### src/rtl/updown_count_sequencer.sv
// Round-robin sequencer for two step-command requesters driving a 2-bit up/down counter.
// Optional SHADOW_POS_EN macro enables tracking of the predicted counter value on shadow_pos.
module updown_count_sequencer #(
  parameter int CNT_W      = 2,
  parameter int STEP_W     = 4,
  parameter int SETTLE_CYC = 1
) (
  input  logic              clk,
  input  logic              reset,
  input  logic              a_valid,
  input  logic              a_dir,
  input  logic [STEP_W-1:0] a_steps,
  output logic              a_ready,
  input  logic              b_valid,
  input  logic              b_dir,
  input  logic [STEP_W-1:0] b_steps,
  output logic              b_ready,
  output logic              cnt_en,
  output logic              cnt_dir,
  output logic              busy,
  output logic              done,
  output logic              grant_id,
  output logic [CNT_W-1:0]  shadow_pos
);

  localparam int SET_W = $clog2(SETTLE_CYC + 1);

  typedef enum logic [1:0] {
    IDLE   = 2'd0,
    SETTLE = 2'd1,
    RUN    = 2'd2,
    DONE   = 2'd3
  } state_t;

  state_t            state_q, state_d;
  logic              cnt_en_q, cnt_en_d;
  logic              cnt_dir_q, cnt_dir_d;
  logic              busy_q, busy_d;
  logic              done_q, done_d;
  logic              grant_id_q, grant_id_d;
  logic              rr_b_last_q, rr_b_last_d;
  logic [STEP_W-1:0] rem_q, rem_d;
  logic [SET_W-1:0]  settle_q, settle_d;
  logic              a_win_s, b_win_s;
  logic              sel_dir_s;
  logic [STEP_W-1:0] sel_steps_s;

  // Arbitration: the sole valid requester wins; on a tie the one not granted last wins.
  always_comb begin
    a_win_s = 1'b0;
    b_win_s = 1'b0;
    if (state_q == IDLE) begin
      if (a_valid && (!b_valid || rr_b_last_q)) begin
        a_win_s = 1'b1;
      end else if (b_valid) begin
        b_win_s = 1'b1;
      end else begin
        a_win_s = 1'b0;
        b_win_s = 1'b0;
      end
    end else begin
      a_win_s = 1'b0;
      b_win_s = 1'b0;
    end
  end

  assign a_ready     = a_win_s;
  assign b_ready     = b_win_s;
  assign sel_dir_s   = b_win_s ? b_dir : a_dir;
  assign sel_steps_s = b_win_s ? b_steps : a_steps;

  // Next-state and next-output computation for the command FSM.
  always_comb begin
    state_d     = state_q;
    cnt_en_d    = 1'b0;
    cnt_dir_d   = cnt_dir_q;
    done_d      = 1'b0;
    grant_id_d  = grant_id_q;
    rr_b_last_d = rr_b_last_q;
    rem_d       = rem_q;
    settle_d    = settle_q;
    case (state_q)
      IDLE: begin
        if (a_win_s || b_win_s) begin
          grant_id_d  = b_win_s;
          rr_b_last_d = b_win_s;
          rem_d       = sel_steps_s;
          if (sel_steps_s == {STEP_W{1'b0}}) begin
            state_d = DONE;
            done_d  = 1'b1;
          end else if (sel_dir_s != cnt_dir_q) begin
            // New direction is presented now so the counter's direction register settles before the first step.
            cnt_dir_d = sel_dir_s;
            settle_d  = SET_W'(SETTLE_CYC);
            state_d   = SETTLE;
          end else begin
            state_d  = RUN;
            cnt_en_d = 1'b1;
          end
        end else begin
          state_d = IDLE;
        end
      end
      SETTLE: begin
        if (settle_q <= SET_W'(1)) begin
          state_d  = RUN;
          cnt_en_d = 1'b1;
        end else begin
          settle_d = settle_q - SET_W'(1);
        end
      end
      RUN: begin
        if (rem_q <= STEP_W'(1)) begin
          state_d = DONE;
          done_d  = 1'b1;
        end else begin
          rem_d    = rem_q - STEP_W'(1);
          cnt_en_d = 1'b1;
        end
      end
      DONE: begin
        state_d = IDLE;
      end
      default: begin
        state_d = IDLE;
      end
    endcase
    busy_d = (state_d != IDLE);
  end

  // FSM state and registered outputs.
  always_ff @(posedge clk or negedge reset) begin
    if (!reset) begin
      state_q     <= IDLE;
      cnt_en_q    <= 1'b0;
      cnt_dir_q   <= 1'b0;
      busy_q      <= 1'b0;
      done_q      <= 1'b0;
      grant_id_q  <= 1'b0;
      rr_b_last_q <= 1'b1;
      rem_q       <= {STEP_W{1'b0}};
      settle_q    <= {SET_W{1'b0}};
    end else begin
      state_q     <= state_d;
      cnt_en_q    <= cnt_en_d;
      cnt_dir_q   <= cnt_dir_d;
      busy_q      <= busy_d;
      done_q      <= done_d;
      grant_id_q  <= grant_id_d;
      rr_b_last_q <= rr_b_last_d;
      rem_q       <= rem_d;
      settle_q    <= settle_d;
    end
  end

  assign cnt_en   = cnt_en_q;
  assign cnt_dir  = cnt_dir_q;
  assign busy     = busy_q;
  assign done     = done_q;
  assign grant_id = grant_id_q;

`ifdef SHADOW_POS_EN
  logic [CNT_W-1:0] shadow_q, shadow_d;

  // Shadow position follows each enabled step, wrapping modulo 2^CNT_W.
  always_comb begin
    shadow_d = shadow_q;
    if (cnt_en_q) begin
      if (cnt_dir_q) begin
        shadow_d = shadow_q - CNT_W'(1);
      end else begin
        shadow_d = shadow_q + CNT_W'(1);
      end
    end else begin
      shadow_d = shadow_q;
    end
  end

  // Shadow position register.
  always_ff @(posedge clk or negedge reset) begin
    if (!reset) begin
      shadow_q <= {CNT_W{1'b0}};
    end else begin
      shadow_q <= shadow_d;
    end
  end

  assign shadow_pos = shadow_q;
`else
  assign shadow_pos = {CNT_W{1'b0}};
`endif

endmodule
### config.mk
export PLATFORM = asap7
export DESIGN_NAME = updown_count_sequencer
export DESIGN_NICKNAME = d
export VERILOG_FILES = /design/src/rtl/updown_count_sequencer.sv
export SDC_FILE = /design/constraint.sdc
export NUM_CORES = 1
export LEC_CHECK = 0
export BUFFER_PORTS_ARGS = -buffer_cell BUFx2_ASAP7_75t_R
export CAP_MARGIN = 20
export CORE_MARGIN = 1.5
export CORE_UTILIZATION = 40
export CORNER = BC
export DETAILED_ROUTE_END_ITERATION = 7
export GPL_ROUTABILITY_DRIVEN = 0
export HOLD_SLACK_MARGIN = 6.0
export SLEW_MARGIN = 40
export SYNTH_ARGS = -nofsm -noshare
export SYNTH_HDL_FRONTEND = slang
export SYNTH_SLANG_ARGS = --single-unit
export TNS_END_PERCENT = 30
### constraint.sdc
# times in ps, capacitances in fF
create_clock -name clk -period 240 [get_ports clk]
set_input_delay 48 -clock clk [delete_from_list [all_inputs] [get_ports clk]]
set_output_delay 48 -clock clk [all_outputs]
set_load 2 [all_outputs]
==> metrics.txt, run 1 <==
setup tns final 0 ps; RSZ-0062 raised after global routing no; Final Max Tran Viols 0; area share of the largest cell type after synthesis 38.19%; via count 906; Die Area 71.52 um2; period utilization 95.32%; Overflow after GRT 0; share of cells above drive strength 1 34.40%; CTS tree built; Avg Cell Area, Syn 0.1281 um2; Worst Path Class, Setup reg -> out; Worst Setup SP state_q[1]; Detailed Route Iter0 Violations 1; vias in the first global route 856; cell taking the most area after synthesis DFFASRHQNx1; Post-Route WL 233 um; post-cts resize count 0; post-layout minimum cycle time 228.8 ps; H-tree depth 1; clock root buffer BUFx2; placed insts 160; synth unique cells 29; reg2reg start state_q[1]; FMAX 4.371 GHz; first-pass GRT wire length 376 um; worst endpoint required time 192 ps; Post-layout nets 141; Worst setup SP type flip-flop; CP Capture Type output pin; synthesized cell area 11.91 um2; I/O Pins 23; detailed placement HPWL 192.9 um; largest net degree at the start of global routing 13; max_cap viols 0; DR WL M3 100 um; Warnings, synthesis 1; Worst-path clk slew 15 ps; Max-slew headroom 83.35%; final clock skew 1.448 ps; TritonRoute pass-1 iters 2; Clock Sinks 12; Area Overhead vs Synth 24.97%; register bit total from synthesis 12; worst skew pair latency 29 ps; Lkg Pwr 7.121 nW; Main synth FF type DFFASRHQNx1; Least-Margin Pin Slew 53.28 ps; worst-path fanout max 10; Fin. Hold Viols 0; Reg2Reg Setup Slack 28 ps; M4 routed WL 28 um; Die H 8.457 um; Final Non-Filler Cells 163; DRT M2 WL 98 um; # setup viols final 0; Layout Utilization 53.74%; Power Density 33170 nW/um2; Via density 5.558; Largest stage delay, worst path 60 ps; port bufs 20; outcome finished clean; CP max-delay cell DFFASRHQNx1; total track usage 4.167%; CTS max path bufs 2; CP Cell Sequence NAND2x2 > AO211x2 > INVx3 > BUFx3 > BUFx2; class of the worst hold path in -> async; ANT cells 0; Worst EP arrival 181 ps; Initial Utilization 43.00%; ranking of synthesized cells by area DFFASRHQNx1 (38%), AO21x1 (6.6%), AND3x1 (5.9%), INVx1 (5.9%), OA211x2 (3.9%); maximum vdd drop 11.46 mV; Cells after Synth 93; most instantiated cells after synthesis INVx1 (16), DFFASRHQNx1 (12), AO21x1 (9); Post-CTS Setup Inserts 0; CTS buffer count 3; Post-CTS Hold Buffers 0; area of the core 27.70 um2; Die W 8.457 um; asr flop ratio synth 100.0%; Routed WL per cell 1.429 um; row cnt 19; Buf/Inv on CP 3; register area share after synthesis 38.19%; count leader, synth INVx1; Remaining DRCs 0; cell family with most CP delay flip-flops; ANT nets after route 0
## logic make-up after synthesis
kind of cell           share of synthesized area (%)
AND/OR/NAND/NOR                                26.56
AO/OA/AOI/OAI                                  22.40
buffers and inverters                          10.77
flip-flops                                     38.19
other                                         0.7344
XOR/XNOR                                       1.346
## cell usage in the layout, fill, tap and decap left out, types with 2 or more instances in the layout
cell,synthesis,layout
AND2x2,5,5
AND3x1,8,8
AND5x1,2,2
AO21x1,9,9
AOI21x1,2,2
BUFx2,3,23
BUFx3,0,2
DFFASRHQNx1,12,12
INVx1,16,16
NAND2x1,5,5
NOR2x1,2,2
OA211x2,4,4
OA21x2,2,2
OR2x2,2,2
OR3x1,3,3
OR4x1,2,2
OR5x1,2,2
TIEHIx1,1,12
TIELOx1,1,2
## per-layer routing
layer	part of all wire, %	up-vias	GRT usage [%]
M1	-	367	-
M2	42	488	8.856
M3	43	43	7.245
M4	12	8	2.957
M5	2.6	0	1.623
M6	0	0	0
M7	0	-	0
## report_power, final
part	switching [mW]	leakage [nW]	internal [mW]
logic	0.141	5.59	0.147
clock network	0.0235	0.130	0.0169
registers	0.0354	1.40	0.130
total	0.199	7.12	0.294
## per-stage QoR
stage | area, um2 | worst slack, ps | hold WS [ps] | total power [mW]
floorplan | 12.44 | 38.44 | 22.21 | 0.4150
finish | 14.89 | 11.24 | 19.61 | 0.4938
global placement | 14.67 | 32.13 | 45.74 | 0.4549
CTS | 14.89 | 10.24 | 19.63 | 0.4967
detailed placement | 14.67 | 30.52 | 45.88 | 0.4565
global route | 14.89 | 4.364 | 19.79 | 0.5130
## flip-flops by register name, summed over array words and instances, names as in the netlist
register,cells
state_q,2
done,1
cnt_en,1
rem_q,4
busy,1
cnt_dir,1
rr_b_last_q,1
grant_id,1
## layout make-up
class	count	area, um2
clock buffer	3	0.2187
inverter	17	0.7727
tap	38	1.108
fill	158	12.82
multi-input combinational	57	5.992
sequential	12	4.549
tie	14	0.6124
timing repair buffer	22	1.633
## path summary, 6_finish.rpt
path	to	depth (start not counted)
min	busy	1
min in group clk	cnt_dir	1
max in group asynchronous	rr_b_last_q	1
max	b_ready	5
min reg2reg	cnt_dir	1
max reg2reg	state_q[1]	6
Note: power is estimated with default switching activity, not from simulation.
==> run 2, diff against run 1 <==
- CORE_MARGIN: 1.5 -> 3
- CTS_BUF_LIST: unset -> BUFx16f_ASAP7_75t_R
==> run 2 against run 1 <==
  * Die area rose by 84%
  * Final cell count rose by 0.61%
  * Utilization rose by 2.9 points
  * Register-to-register slack barely moved
  * Clock skew fell by 0.21 ps
  * Clock power rose to 3.8 times the previous value
  * Power rose by 23%
  * Worst hold slack improved by 3.6 ps
  * Sequential cell count did not move
  * Highest routed layer unchanged
==> metrics.txt, run 2 (same netlist as run 1, synthesis figures left out) <==
outcome finished clean; Remaining DRCs 0; Clock Sinks 12; Internal Power 393.6 uW; post-layout minimum cycle time 226.1 ps; worst-path fanout max 10; Overflow after GRT 0; post-cts resize count 0; Post-Route WL 270 um; area of the core 27.70 um2; via count 903; Final WS setup 13.87 ps; H-tree depth 1; Worst setup SP type flip-flop; Routed WL per cell 1.646 um; final-layout fill cell count 175; setup tns final 0 ps; Comb pwr share 47.4%; row cnt 19; clock root buffer BUFx16f; Post-layout nets 141; first-pass GRT wire length 441 um; worst skew pair latency 28 ps; ANT cells 0; Die W 11.46 um; total track usage 2.603%; Largest regs rem_q: 4 flops, state_q: 2 flops; CP Capture Type output pin; vias in the first global route 881; Final Max Tran Viols 0; CTS buffer count 3; # setup viols final 0; Post-CTS Hold Buffers 0; maximum vdd drop 15.16 mV; port bufs 20; Worst Path Class, Setup reg -> out; Net Sw Frac 35.24%; Die H 11.46 um; Worst Setup SP state_q[1]; Layout Utilization 56.63%; Switch Pwr 214.2 uW; Fin. Hold Viols 0; Max-slew headroom 83.16%; worst endpoint required time 192 ps; max_cap viols 0; Post-Place Setup Slack 30.02 ps; Reg with most FFs rem_q; TritonRoute pass-1 iters 2; commonest non-fill, non-tap cell in the layout BUFx2; final clock skew 1.241 ps; class of the worst hold path in -> async; Detailed Route Iter0 Violations 22; period utilization 94.22%; most frequent cells in the layout BUFx2 (20), INVx1 (16), DFFASRHQNx1 (12), TIEHIx1 (12), AO21x1 (9); Die Area 131.3 um2; Initial Utilization 43.00%; I/O Pins 23; Worst-path clk slew 7 ps; FMAX 4.422 GHz; Worst EP arrival 178 ps; max reg flops 4; Least-Margin Pin Slew 53.89 ps; Clock power frac 25.1%; Area Overhead vs Synth 31.70%; RSZ-0062 raised after global routing no; tightest hold margin 23.21 ps; Sequential Power Share 27.5%; CTS max path bufs 2; Power Density 38740 nW/um2; Post-CTS Setup Inserts 0; CTS tree built; Lkg Pwr 8.001 nW; largest net degree at the start of global routing 13; ANT nets after route 0; Via density 5.506; reg2reg start state_q[1]; detailed placement HPWL 229.1 um; share of cells above drive strength 1 34.92%
[run 2: cell count changes in the layout (fill, tap and decap cells not counted)]
cell,before,now
BUFx16f,0,3
BUFx2,23,20
INVx2,0,1
[run 2: area by class of cell]
cell class                      count  area (um2)  area share (%)
Clock buffer                        3      0.9623           6.134
Multi-Input combinational cell     57       5.992           38.20
Sequential cell                    12       4.549           29.00
Tie cell                           14      0.6124           3.903
Timing Repair Buffer               22       1.633           10.41
Tap cell                           38       1.108           7.063
Inverter                           17      0.7727           4.926
Clock inverter                      1     0.05832          0.3717
[run 2: final timing paths]
| check | end | slack (ps) | depth (start not counted) |
|---|---|---|---|
| max | b_ready | 14 | 5 |
| min | busy | 23 | 1 |
| max reg2reg | state_q[1] | 28 | 6 |
| min reg2reg | cnt_dir | 46 | 1 |
| max in group asynchronous | rr_b_last_q | 193 | 1 |
| min in group clk | cnt_dir | 46 | 1 |
[run 2: routing by layer]
layer  GRT usage, %  wire length [um]
M7                0                 0
M6                0                 0
M5            1.259                12
M4            2.676                50
M3            4.026               108
M2            5.088                98
[run 2: power by group through the flow]
stage	Combinational [mW]	Sequential (mW)	Clock, mW
floorplan	0.252	0.163	0
global placement	0.289	0.168	0
detailed placement	0.290	0.168	0
CTS	0.291	0.167	0.153
global route	0.305	0.170	0.157
finish	0.288	0.167	0.153
[run 2: through the flow]
step	cells	total power, mW	instance area (um2)
2_1_floorplan	105	0.4150	12.44
3_3_place_gp	160	0.4570	14.67
3_5_place_dp	160	0.4585	14.67
4_1_cts	164	0.6118	15.69
5_1_grt	164	0.6314	15.69
6_report	164	0.6077	15.69
[run 2: critical path: stages, from the launching register on]
cell	delay, ps
DFFASRHQNx1	58
NAND2x2	15
AO211x2	30
INVx3	7
BUFx3	19
BUFx2	18
